$ cat src/rtl/count_toggle_pkg.sv
// rtl/count_toggle_pkg.sv - shared defaults for the multi-channel count/toggle block
package count_toggle_pkg;

    localparam int DEFAULT_NUM_CH    = 4;
    localparam int DEFAULT_CNT_WIDTH = 24;

endpackage

$ cat src/rtl/count_toggle_channel.sv
// rtl/count_toggle_channel.sv - one enable-gated counter with terminal tick and toggle
module count_toggle_channel #(
    parameter int CNT_WIDTH = 24
) (
    input  logic                 i_Clk,
    input  logic                 i_Reset,
    input  logic                 i_Sync,
    input  logic                 i_Enable,
    input  logic [CNT_WIDTH-1:0] i_Limit,
    output logic                 o_Tick,
    output logic                 o_Toggle,
    output logic [CNT_WIDTH-1:0] o_Count
);

    localparam logic [CNT_WIDTH-1:0] CNT_ZERO = '0;
    localparam logic [CNT_WIDTH-1:0] CNT_ONE  = CNT_WIDTH'(1);

    logic                 parked;
    logic                 terminal;
    logic [CNT_WIDTH-1:0] limit_m1;

    // limit_m1 is only consulted when i_Limit >= 1, so it never underflows in use
    assign parked   = (i_Limit == CNT_ZERO) || !i_Enable;
    assign limit_m1 = i_Limit - CNT_ONE;
    assign terminal = (o_Count >= limit_m1);

    always_ff @(posedge i_Clk) begin
        if (i_Reset || i_Sync || parked) begin
            o_Count  <= CNT_ZERO;
            o_Tick   <= 1'b0;
            o_Toggle <= 1'b0;
        end else if (terminal) begin
            o_Count  <= CNT_ZERO;
            o_Tick   <= 1'b1;
            o_Toggle <= ~o_Toggle;
        end else begin
            o_Count  <= o_Count + CNT_ONE;
            o_Tick   <= 1'b0;
        end
    end

endmodule

$ cat src/rtl/multi_count_toggle.sv
// rtl/multi_count_toggle.sv - NUM_CH independent count/tick/toggle channels on one clock
module multi_count_toggle
    import count_toggle_pkg::*;
#(
    parameter int NUM_CH    = DEFAULT_NUM_CH,
    parameter int CNT_WIDTH = DEFAULT_CNT_WIDTH
) (
    input  logic                        i_Clk,
    input  logic                        i_Reset,
    input  logic                        i_Sync,
    input  logic [NUM_CH-1:0]           i_Enable,
    input  logic [NUM_CH*CNT_WIDTH-1:0] i_Limit,
    output logic [NUM_CH-1:0]           o_Tick,
    output logic [NUM_CH-1:0]           o_Toggle,
    output logic [NUM_CH*CNT_WIDTH-1:0] o_Count
);

    for (genvar k = 0; k < NUM_CH; k++) begin : g_ch
        count_toggle_channel #(
            .CNT_WIDTH(CNT_WIDTH)
        ) u_channel (
            .i_Clk    (i_Clk),
            .i_Reset  (i_Reset),
            .i_Sync   (i_Sync),
            .i_Enable (i_Enable[k]),
            .i_Limit  (i_Limit[k*CNT_WIDTH +: CNT_WIDTH]),
            .o_Tick   (o_Tick[k]),
            .o_Toggle (o_Toggle[k]),
            .o_Count  (o_Count[k*CNT_WIDTH +: CNT_WIDTH])
        );
    end

endmodule

$ cat config.mk
export PLATFORM = asap7
export DESIGN_NAME = multi_count_toggle
export DESIGN_NICKNAME = d
export VERILOG_FILES = /design/src/rtl/count_toggle_pkg.sv /design/src/rtl/count_toggle_channel.sv /design/src/rtl/multi_count_toggle.sv
export SDC_FILE = /design/constraint.sdc
export NUM_CORES = 1
export LEC_CHECK = 0
export BUFFER_PORTS_ARGS = -buffer_cell BUFx4_ASAP7_75t_R
export CORE_MARGIN = 1
export CORE_UTILIZATION = 50
export CORNER = BC
export CTS_BUF_LIST = BUFx8_ASAP7_75t_R
export DETAILED_ROUTE_END_ITERATION = 12
export GPL_ROUTABILITY_DRIVEN = 1
export GPL_TIMING_DRIVEN = 0
export PLACE_DENSITY_LB_ADDON = 0.3
export SETUP_SLACK_MARGIN = 10.0
export SLEW_MARGIN = 15
export SYNTH_ARGS = -nofsm -noshare
export SYNTH_HDL_FRONTEND = slang
export SYNTH_SLANG_ARGS = --single-unit
$ cat constraint.sdc
# times in ps, capacitances in fF
create_clock -name i_Clk -period 350 [get_ports i_Clk]
set_input_delay 52.5 -clock i_Clk [delete_from_list [all_inputs] [get_ports i_Clk]]
set_output_delay 52.5 -clock i_Clk [all_outputs]
set_load 5 [all_outputs]
# After elaboration in Yosys (flattened, before gate mapping)
# Cells that the tools add are included.
[classes] n_addsub=8 magnitude_cmp=4 muxes=4 bitwise_logic=4 reduce_logical=21
[op_table] cell="24-bit by 1-bit adder with 24-bit output (second input constant)" count=4
[op_table] cell="24-bit greater-or-equal comparator" count=4
[op_table] cell="24-bit logical NOT" count=4
[op_table] cell="24-bit by 1-bit subtractor with 24-bit output (second input constant)" count=4
[op_table] cell="1-bit logical OR" count=9
[op_table] cell="2-bit OR reduction" count=4
[op_table] cell="1-bit logical NOT" count=4
[op_table] cell="1-bit two-way mux" count=4
[op_table] cell="1-bit NOT" count=4
[totals] ff_bits=104 input_bits=103 output_inout_bits=104 word_cells=53

# Longest topological paths before layout
# Gate-level depths: netlist (run 1).
[logic_depth] depth_word=4 mapped_depth=14 mapped_depth_nobuf=10

# Modules after synthesis
# From an unflattened synthesis (run 1), not the netlist that was laid out.
[hier_totals] cells_unflattened=1192 hier_area_um2=138.335
[modules_own_cells] module="count_toggle_channel" instances=4 cells_each=298 area_each_um2=34.584 seq_area_each_um2=7.582

# Worst setup path after synthesis (run 1)
# Ideal clock, no wire load.
[synth_timing] path_kind="in2reg" from="in i_Limit[4]" to="reg g_ch[0].u_channel.o_Count[4]" setup_time_ps=15.2 arrival_ps=366.7 required_time_ps=334.8 slack_ps=-31.9 path_stages=14 path_buffers=4 cell_sequence="OR5x1 -> BUFx3 -> OR4x1 -> OR4x1 -> BUFx3 -> XNOR2x2 -> AO221x1 -> OA21x2 -> OA31x2 -> OA222x2 -> BUFx4f -> AND2x4 -> BUFx6f -> AND3x2"
[synth_between] elab_chain_len=4 word_cells_on_any_way=6 cone_classes="add/sub (1); order compare (1); reduce/logical (4)"
[synth_rtl] element="from (decl)" line_no="multi_count_toggle.sv:12" source="input logic [NUM_CH*CNT_WIDTH-1:0] i_Limit,"
[synth_rtl] element="branches (longest 3 deep; another with 24-bit by 1-bit subtractor with 24-bit output)"
[synth_rtl] element="2-bit OR reduction (no line) (*)"
[synth_rtl] element="to (signal assigned)" line_no="count_toggle_channel.sv:37" source="o_Count <= o_Count + CNT_ONE;"
[synth_rtl] element="to (decl)" line_no="count_toggle_channel.sv:12" source="output logic [CNT_WIDTH-1:0] o_Count"
# Every way passes the cells marked *.
# A chain may end at the register's enable or synchronous reset.

# Worst setup path in the final report (run 1)
[layout_timing] from="in i_Limit[28]" to="reg g_ch[1].u_channel.o_Count[19]"
[layout_between] elab_chain_len=4 word_cells_on_any_way=6 cone_classes="add/sub (1); order compare (1); reduce/logical (4)"
[layout_rtl] element="branches (longest 3 deep; another with 24-bit by 1-bit subtractor with 24-bit output)"
[layout_rtl] element="2-bit OR reduction (no line) (*)"
[layout_rtl] element="to (signal assigned)" line_no="count_toggle_channel.sv:37"
[layout_rtl] element="to (decl)" line_no="count_toggle_channel.sv:12"
# Marked as above.

==> impl_results.md, run 1 <==
* Multi-input logic area at 93.1 sq um
* Io pins at about 210
* Post-DP HPWL at ~2200 um
* Detail Route Antenna Nets at 0
* Global-route wire length before repair at 4570 um
* Die footprint at approximately 330 sq um
* Worst Path Max Fanout at 5
* Clock sink count at around 100
* Top Family by Delay on Critical Path: simple AND/OR/NAND/NOR gates
* Minimum clock period at roughly 340 ps
* DP Cell Count at roughly 1400
* Pin count of the biggest net entering global routing at 17
* Req. time, crit path at around 390 ps
* Mapped Cells at between 1000 and 1500
* Most common cell after layout, fill and taps aside: BUFx4
* Clk_skew at roughly 3.7 ps
* 1st-pass router iterations at 4
* Post-place instance area at ~160 sq um
* Worst vdd ir at around 3400 uV
* CP Cell Sequence: BUFx6f > OR5x1 > OR4x1 > BUFx6f > BUFx12f > OA211x2 > OR4x1 > OR4x1 > OR5x1 > AO21x1 > AO21x1 > AND3x4 > BUFx6f > AND2x4
* Area share of the largest cell type after synthesis at 0.228
* WP buf/inv at 4
* Clk buf depth at 2
* Row count at 60
* Die H at 18.3 um
* Fmax at around 3000 MHz
* Pins Over Slew Limit at 0
* Flops & latches, synth at around 100
* Hold Path Class: in -> reg
* # setup viols final at 0
* RSZ-0062 raised after global routing: true
* Leak pwr at around 130 nW
* Die extent in x at 18.3 um
* DR WL M4 at 265 um
* Aggregate global-route resource usage at 0.0995
* Non-Filler Instances at approximately 1500
* Port Buf Inserts at around 200
* Run status: completed
* YS warnings at 1
* Ys flop type: DFFHQNx1
* Seq/Total Area, Yosys at 0.228
* Period utilization at 0.965
* Hold-fix buffers, CTS at 0
* TritonCTS clock tree: done
* NumNets Final at 1500
* Final Util at 0.640
* Max Cap Violations at 0
* Critical path class: in -> reg
* Antenna diode count at 0
* Crit end category: flop
* Design area at ~170 sq um
* DRC errors left at 0
* M2 Wirelength at around 1100 um
* Netlist Area Pre-Place at between 100 and 150 sq um
* Detailed Route WL at roughly 2800 um
* DR WL M3 at around 1400 um
* Syn-to-layout area delta at 26.9%
* Reg area at 30.5 sq um
* Syn_area_per_cell at 0.120 sq um
* Clock latency at the later pin of the worst-skew pair at approximately 44 ps
* Headroom to the max-slew limit at 0.857
* Synth async-reset ratio at 0
* Starting Density at 0.505
* Highest cell delay on the worst timing path at around 36 ps
* GR Overflow Total at 0
* Most frequent cells in the layout: 184 x BUFx4, 134 x INVx1, 92 x DFFHQNx1
* Core area at approximately 260 sq um
* Number of global-route vias before repair at just over 10000
* Post-route setup slack at 12.2 ps
* Least-Margin Pin Slew at around 46 ps
* H-Tree Depth at 3
* Synth cell types at between 40 and 50
* TritonCTS Buffers at 9
* Via density at just over 7
* Slowest cell on the critical path: OR5x1
* GP Congestion at ~0.55
* Fill cells at between 1000 and 1500
* Share of cells above drive strength 1 at 0.509
* WL/cell at around 1.9 um
* Synth Net Count at between 1000 and 1500
* Arrival @ worst endpoint at about 380 ps
* Clock Pin Slew Worst Setup and Hold Paths at about 15 ps
* Synth area leader: DFFHQNx1
* Number of DRC markers in iteration 0 at 276
* Hold Fails Final Rpt at 0
* Largest cells by area after synthesis: DFFHQNx1 23%, XNOR2x2 9.9%, OR3x1 5.3%, NAND2x1 4.5%, OA21x2 4.5%
* CTS Root Cell: BUFx8
* Routed vias at about 11000
* Dpl ws at -65.9 ps
* Worst setup SP type: primary input
* PD cells at roughly 5700 nW/um^2
[metal layers]
metal  part of all wire  global-route usage
M3                 0.48               0.198
M5                0.034              0.0266
M7                    0                   0
M6                    0                   0
M4                0.093              0.0348
M2                 0.39               0.226
[power breakdown]
group	internal (W)	total, W	leakage (nW)	switching, W
sequential	0.000448	0.000449	17.7	0.000000704
combinational	0.000111	0.000196	107	0.0000848
clock	0.000150	0.000311	1.94	0.000161
[tightest hold or removal path: cells and delay by family]
family | cells | cell delay, ps
AOI/OAI and AO/OA | 1 | 13
and+or+nand+nor | 1 | 14
buffers and inverters | 1 | 16
[flip-flops by register name, summed over array words and instances (netlist names)]
signal,flops
g_ch.u_channel.o_Count,96
g_ch.u_channel.o_Tick,4
g_ch.u_channel.o_Toggle,4
[stage by stage]
step	power, W	hold slack [ps]	TNS [ps]
floorplan	0.000585	46.7	-829
global placement	0.000650	47.6	-3565
detailed placement	0.000651	48.1	-3693
CTS	0.000956	37.6	0
global route	0.000981	39.0	0
finish	0.000957	40.6	0
[synth_stat cells, drive strengths merged, types with 9 or more instances]
library cell and number:
OA22 12, XNOR2 86, AOI21 9, AND3 70, OR3 80, AO21 31
DFFHQN 104, BUF 57, NOR2 31, XOR2 22, AND4 22, OA31 13
AO221 14, OA211 19, MAJ 9, AND2 41, OA21 58, OR4 52
OR5 25, NOR3 19, OR2 57, INV 133, NAND2 68, OAI21 39
[layout make-up]
| type | instances | area share |
|---|---|---|
| buffer | 57 | 0.0317 |
| tap | 120 | 0.0208 |
| clock inverter | 5 | 0.00225 |
| multi-input combinational | 814 | 0.552 |
| inverter | 133 | 0.0345 |
| clock buffer | 11 | 0.0114 |
| sequential | 104 | 0.181 |
| timing repair buffer | 278 | 0.166 |
[timing repair]
item | in CTS | in global routing
resized for setup | 27 | 24
setup buffers | 43 | 35
pin swaps | 32 | 37
setup endpoints to repair | 48 | 56
endpoints found under the hold margin | 0 | 0
gates cloned | 2 | 2
[cells by family after synthesis]
| family | Yosys count | synth area share |
|---|---|---|
| AO/OA/AOI/OAI | 229 | 0.215 |
| XOR/XNOR | 108 | 0.131 |
| adder cells (fa/ha/maj) | 9 | 0.00889 |
| buffers and inverters | 190 | 0.0782 |
| flip-flops | 104 | 0.228 |
| AND/OR/NAND/NOR | 468 | 0.339 |
[worst paths after layout]
kind	startpoint	endpoint	slack (ps)	cells after the start
hold reg to reg	g_ch[1].u_channel.o_Count[18]	g_ch[1].u_channel.o_Count[18]	48	2
setup reg to reg	g_ch[0].u_channel.o_Count[0]	g_ch[0].u_channel.o_Count[22]	14	10
setup / recovery	i_Limit[28]	g_ch[1].u_channel.o_Count[19]	12	14
hold / removal	i_Enable[3]	g_ch[3].u_channel.o_Toggle	41	3
(Power assumes the default switching activity.)
==> run 2, diff against run 1 <==
Settings changed: ABC_CLOCK_PERIOD_IN_PS set to 350, PLACE_DENSITY set to 0.79, PLACE_DENSITY_LB_ADDON 0.3 to not set.
==> run 2 against run 1 <==
  * Worst setup slack lost 3.7 ps
  * Routed wire length decreased by 0.28%
  * Clock skew hardly changed
  * Die area did not move
  * Clock power decreased by 8.7%
  * Sequential cell count unchanged
  * Combinational power is essentially flat
==> impl_results.md, run 2 (synthesis results as in run 1) <==
* Hold-fix buffers, CTS at 0 (unchanged)
* Hold Fails Final Rpt at 0 (unchanged)
* Global-route wire length before repair at 4590 um (+0.50%)
* Worst Path Max Fanout at 6 (+1)
* Port Buf Inserts at 196 (unchanged)
* Pins Over Slew Limit at 0 (unchanged)
* Reg2reg end: g_ch[0].u_channel.o_Count[22]
* # setup viols final at 0 (unchanged)
* Fmax at 2930 MHz (-1.1%)
* DP Cell Count at 1424 (unchanged)
* Minimum clock period at 342 ps (+3.75 ps)
* Row count at 60 (unchanged)
* DR WL M4 at 257 um (-3.0%)
* Post-route setup slack at 8.47 ps (-3.75 ps)
* Leak pwr at 124 nW (-2.2%)
* CTS Root Cell: BUFx8
* Routed vias at 11000 (+0.046%)
* Req. time, crit path at 390 ps (about the same)
* GP Congestion at 0.555 (+0.22%)
* M2 Wirelength at 1120 um (+0.81%)
* Detailed Route WL at 2840 um (-0.28%)
* Max Cap Violations at 0 (unchanged)
* 1st-pass router iterations at 4 (unchanged)
* Clk buf depth at 2 (unchanged)
* Clock latency at the later pin of the worst-skew pair at 43 ps (about the same)
* Detail Route Antenna Nets at 0 (unchanged)
* Die H at 18.3 um (unchanged)
* Clock Pin Slew Worst Setup and Hold Paths at 15 ps (about the same)
* Number of global-route vias before repair at 10100 (+0.34%)
* R2R cell count at 10 (unchanged)
* Fill cells at 1390 (-1.6%)
* Power Internal at 0.000683 W (-3.7%)
* TritonCTS clock tree: done
* Worst setup path end: g_ch[1].u_channel.o_Count[0]
* Via density at 7.30 (+1.2%)
* Worst R2R Start: g_ch[0].u_channel.o_Count[0]
* Slowest cell on the critical path: OR4x1
* Non-Filler Instances at 1504 (-1.2%)
* DR top layer: M5
* Most frequent cells in the layout: 186 x BUFx4, 133 x INVx1, 92 x DFFHQNx1
* Worst setup startpoint: i_Limit[28]
* RSZ-0062 raised after global routing: true
* Crit-path most repeated cell: OR4x1
* Io pins at 207 (unchanged)
* PD cells at 5570 nW/um^2 (-1.9%)
* Die footprint at 335 sq um (unchanged)
* Slack of the worst reg-to-reg path at 16 ps (+2 ps)
* Hold Path Class: in -> reg
* DRC errors left at 0 (unchanged)
* Headroom to the max-slew limit at 0.861 (+0.00364)
* Least-Margin Pin Slew at 44.5 ps (-1.16 ps)
* Comb power frac at 0.210 (+0.005)
* Die extent in x at 18.3 um (unchanged)
* Most common cell after layout, fill and taps aside: BUFx4
* Core area at 263 sq um (unchanged)
* Syn-to-layout area delta at 25.4%
* H-Tree Depth at 3 (unchanged)
* Period utilization at 0.976 (+0.0107)
* Largest registers: g_ch.u_channel.o_Count: 96 flops, g_ch.u_channel.o_Tick: 4 flops, g_ch.u_channel.o_Toggle: 4 flops
* DR WL M3 at 1370 um (-0.29%)
* Worst vdd ir at 2370 uV (-31%)
* Worst setup SP type: primary input
* Register share of total power at 0.484 (+0.015)
* Switching Share at 0.264 (+0.00539)
* Highest cell delay on the worst timing path at 37 ps (about the same)
* Pin count of the biggest net entering global routing at 17 (unchanged)
* Starting Density at 0.505 (unchanged)
* NumNets Final at 1483 (-1.1%)
* TritonCTS Buffers at 9 (unchanged)
* Number of DRC markers in iteration 0 at 321 (+16%)
* Crit end category: flop
* Clk_skew at 3.68 ps (+0.0287 ps)
* Psw at 0.000244 W (-0.99%)
* Arrival @ worst endpoint at 381 ps (+3 ps)
* Aggregate global-route resource usage at 0.0996 (+0.000136)
* Clock network power share at 0.306 (-0.019)
* Biggest register: g_ch.u_channel.o_Count
* Critical path class: in -> reg
* Setup Total Neg Slack at 0 ps (unchanged)
* Dpl ws at -64.9 ps (+0.962 ps)
* Antenna diode count at 0 (unchanged)
* Clock sink count at 104 (unchanged)
* Max reg flops at 96 (unchanged)
* Post-DP HPWL at 2250 um (+0.95%)
* CP Cell Sequence: BUFx4f > OR5x1 > OR4x1 > BUFx6f > BUFx12f > OA211x2 > OR4x1 > OR4x1 > OR5x1 > AO21x2 > AO21x1 > AND3x4 > BUFx6f > AND2x4
* Run status: completed
* GR Overflow Total at 0 (unchanged)
* Share of cells above drive strength 1 at 0.503 (-0.00638)
* WL/cell at 1.89 um (+0.91%)
-- run 2: layout make-up --
| cell class | count | area [sq um] | area share |
|---|---|---|---|
| plain buffers | 57 | 5.37 | 0.0322 |
| flip-flops and latches | 104 | 30.5 | 0.183 |
| repair buffers | 261 | 26.4 | 0.159 |
| clock inverters | 6 | 0.437 | 0.00262 |
| clock buffers | 9 | 1.57 | 0.00945 |
| well taps | 120 | 3.50 | 0.0210 |
| inverters | 133 | 5.82 | 0.0349 |
| multi-input cells | 814 | 93.0 | 0.558 |
-- run 2: timing repair --
item	in CTS	in global routing
setup buffers	38	24
gates cloned	2	1
resized for setup	28	15
endpoints found under the setup margin	48	57
pin swaps	29	27
-- run 2: critical path: cells and delay by family --
kind / cells / cell delay [ps]
compound gates: 3 / 63
simple gates: 7 / 199
buf+inv: 4 / 61
-- run 2: through the flow --
| stage | instance area [sq um] | utilization | total power [W] | hold slack (ps) |
|---|---|---|---|---|
| CTS | 164 | 0.623 | 0.000928 | 38.9 |
| global placement | 158 | 0.600 | 0.000650 | 47.7 |
| detailed placement | 158 | 0.600 | 0.000651 | 48.0 |
| floorplan | 134 | - | 0.000585 | 46.7 |
| finish | 167 | 0.633 | 0.000928 | 42.1 |
| global route | 167 | 0.633 | 0.000951 | 36.8 |
-- run 2: worst min-delay path by stage --
stage                                   from                             to  cells after the start
2_1_floorplan  g_ch[1].u_channel.o_Count[18]  g_ch[1].u_channel.o_Count[18]                      2
3_3_place_gp   g_ch[1].u_channel.o_Count[18]  g_ch[1].u_channel.o_Count[18]                      2
3_5_place_dp   g_ch[1].u_channel.o_Count[18]  g_ch[1].u_channel.o_Count[18]                      2
4_1_cts                          i_Enable[3]     g_ch[3].u_channel.o_Toggle                      3
5_1_grt                          i_Enable[3]     g_ch[3].u_channel.o_Toggle                      3
6_report                         i_Enable[3]     g_ch[3].u_channel.o_Toggle                      3
-- run 2: layer usage --
layer | global-route usage | vias to the layer above
M7 | 0 | -
M6 | 0 | 0
M5 | 0.0274 | 0
M4 | 0.0301 | 115
M3 | 0.198 | 579
M2 | 0.230 | 5835
M1 | - | 4447
-- run 2: power by group through the flow --
stage | Combinational, W | Sequential [W] | Clock, W
after floorplan | 0.000120 | 0.000465 | 0
after global placement | 0.000184 | 0.000466 | 0
after detailed placement | 0.000186 | 0.000466 | 0
after CTS | 0.000191 | 0.000450 | 0.000287
after global routing | 0.000202 | 0.000448 | 0.000301
final | 0.000195 | 0.000449 | 0.000284
==> run 3, diff against run 2 <==
Settings changed: CORE_ASPECT_RATIO set to 0.75.
==> run 3 against run 2 <==
  * Sequential cell count stayed put
  * Global-route usage increased by 0.34 points
  * First-iteration DRC count decreased by 38%
  * Die area up 0.20%
  * Maximum frequency is 1.0% higher
  * Largest cell class unchanged
==> impl_results.md, run 3 (synthesis results as in run 1) <==
* TritonCTS Buffers at 9 (unchanged)
* Most frequent cells in the layout: 186 x BUFx4, 135 x INVx1, 92 x DFFHQNx1
* GP Congestion at 0.569 (+2.6%)
* Row count at 51 (-15%)
* Pins Over Slew Limit at 0 (unchanged)
* DRC errors left at 0 (unchanged)
* Most common cell after layout, fill and taps aside: BUFx4
* Fmax at 2960 MHz (+1.0%)
* Via density at 7.48 (+2.5%)
* # setup viols final at 0 (unchanged)
* M2 Wirelength at 1210 um (+8.3%)
* Run status: completed
* RSZ-0062 raised after global routing: true
* Req. time, crit path at 390 ps (about the same)
* H-Tree Depth at 3 (unchanged)
* Final Util at 0.642 (+0.00882)
* Fill cells at 1347 (-3.1%)
* Slowest cell on the critical path: OR5x1
* Leak pwr at 124 nW (-0.37%)
* Worst Path Max Fanout at 6 (unchanged)
* Hold Path Class: in -> reg
* Crit-path most repeated cell: OR5x1
* Core area at 259 sq um (-1.7%)
* Global-route wire length before repair at 4640 um (+0.94%)
* Hold_sp: i_Enable[3]
* Syn-to-layout area delta at 25.0%
* Hold-fix buffers, CTS at 0 (unchanged)
* Die extent in x at 20.8 um (+14%)
* Port Buf Inserts at 196 (unchanged)
* Detailed Route WL at 2940 um (+3.7%)
* Critical path class: in -> reg
* CTS Root Cell: BUFx8
* Clock Pin Slew Worst Setup and Hold Paths at 14 ps (about the same)
* Clk buf depth at 2 (unchanged)
* Max Cap Violations at 0 (unchanged)
* Reg2reg end: g_ch[0].u_channel.o_Count[22]
* Detail Route Antenna Nets at 0 (unchanged)
* Biggest register: g_ch.u_channel.o_Count
* Pin count of the biggest net entering global routing at 17 (unchanged)
* Worst R2R Start: g_ch[0].u_channel.o_Count[0]
* Least-Margin Pin Slew at 45.5 ps (+1.03 ps)
* R2R cell count at 10 (unchanged)
* Io pins at 207 (unchanged)
* Antenna diode count at 0 (unchanged)
* Clock latency at the later pin of the worst-skew pair at 44 ps (about the same)
* Hold Crit Depth at 3 (unchanged)
* TritonCTS clock tree: done
* Starting Density at 0.514 (+0.00887)
* Headroom to the max-slew limit at 0.858 (-0.00322)
* Final hold slack at 40.3 ps (-1.78 ps)
* Clk_skew at 3.24 ps (-0.447 ps)
* Minimum clock period at 338 ps (-3.44 ps)
* Number of global-route vias before repair at 10100 (-0.28%)
* PD cells at 5680 nW/um^2 (+2.0%)
* Post-DP HPWL at 2320 um (+3.0%)
* Slack of the worst reg-to-reg path at 15 ps (about the same)
* Worst vdd ir at 3020 uV (+28%)
* Worst setup SP type: primary input
* 1st-pass router iterations at 4 (unchanged)
* Aggregate global-route resource usage at 0.103 (+0.00339)
* Die H at 16.1 um (-12%)
* GR Overflow Total at 0 (unchanged)
* WP buf/inv at 3 (-1)
* Worst setup startpoint: i_Limit[27]
* CP Cell Sequence: BUFx4f > OR5x1 > OR4x1 > BUFx3 > OR5x1 > XOR2x2 > XNOR2x2 > OR4x1 > OR5x1 > AO21x1 > AND3x4 > BUFx12f > AND2x4
* Die footprint at 336 sq um (+0.20%)
* DR WL M3 at 1330 um (-3.3%)
* Crit end category: flop
* Hold Fails Final Rpt at 0 (unchanged)
* Endpoint, Worst Hold: g_ch[3].u_channel.o_Toggle
* Routed vias at 11100 (+1.5%)
* WL/cell at 1.98 um (+4.8%)
* Top Family by Delay on Critical Path: simple AND/OR/NAND/NOR gates
* Number of DRC markers in iteration 0 at 198 (-38%)
* Share of cells above drive strength 1 at 0.501 (-0.00145)
* Arrival @ worst endpoint at 378 ps (-3 ps)
* Highest cell delay on the worst timing path at 36 ps (about the same)
* DR WL M4 at 291 um (+13%)
* Max reg flops at 96 (unchanged)
* NumNets Final at 1484 (+0.067%)
* Largest registers: g_ch.u_channel.o_Count: 96 flops, g_ch.u_channel.o_Tick: 4 flops, g_ch.u_channel.o_Toggle: 4 flops
* Period utilization at 0.966 (-0.00983)
* Clock sink count at 104 (unchanged)
run 3: what timing repair did:
item | in CTS | in global routing
pin swaps | 35 | 25
gates cloned | 4 | 0
resized for setup | 33 | 3
setup buffers | 46 | 16
setup endpoints to repair | 52 | 53
endpoints found under the hold margin | 0 | 0
run 3: per-stage QoR:
step                power, W  worst slack, ps  cell area [sq um]  TNS, ps  std cells
finish              0.000943             11.9                166        0       1488
global route        0.000964             8.41                166        0       1488
CTS                 0.000945             10.2                165        0       1472
detailed placement  0.000652            -65.3                157    -3879       1406
global placement    0.000650            -64.0                157    -3731       1406
floorplan           0.000585            -25.3                134     -829       1108
run 3: worst max-delay path by stage:
stage	endpoint	cells past startpoint
3_3_place_gp	g_ch[0].u_channel.o_Count[9]	15
6_report	g_ch[1].u_channel.o_Count[22]	13
2_1_floorplan	g_ch[0].u_channel.o_Count[4]	14
5_1_grt	g_ch[3].u_channel.o_Count[23]	10
3_5_place_dp	g_ch[0].u_channel.o_Count[9]	15
4_1_cts	g_ch[0].u_channel.o_Count[22]	10
run 3: cell type report:
class / count / area (sq um) / area share
Buffer: 57 / 5.31 / 0.0320
Clock buffer: 10 / 1.75 / 0.0105
Clock inverter: 6 / 0.437 / 0.00263
Inverter: 133 / 5.82 / 0.0350
Multi-Input combinational cell: 814 / 93.0 / 0.560
Sequential cell: 104 / 30.5 / 0.184
Tap cell: 102 / 2.97 / 0.0179
Timing Repair Buffer: 262 / 26.2 / 0.158
run 3: metal layers:
| layer | vias up | track usage | share of wire |
|---|---|---|---|
| M1 | 4448 | - | - |
| M2 | 5914 | 0.247 | 0.41 |
| M3 | 646 | 0.196 | 0.45 |
| M4 | 128 | 0.0311 | 0.099 |
| M5 | 0 | 0.0269 | 0.038 |
| M6 | 0 | 0 | 0 |
| M7 | - | 0 | 0 |
run 3: worst reg2reg max path, delay by kind of cell, from the launching register on:
family | cells | stage delay (ps)
flip-flops | 1 | 43
XOR/XNOR | 1 | 24
AND/OR/NAND/NOR | 9 | 262
run 3: report_power, final:
group          internal [W]  leakage [nW]  switching [W]
logic              0.000110           104      0.0000856
clock network      0.000138          1.82       0.000160
registers          0.000448          17.7    0.000000562
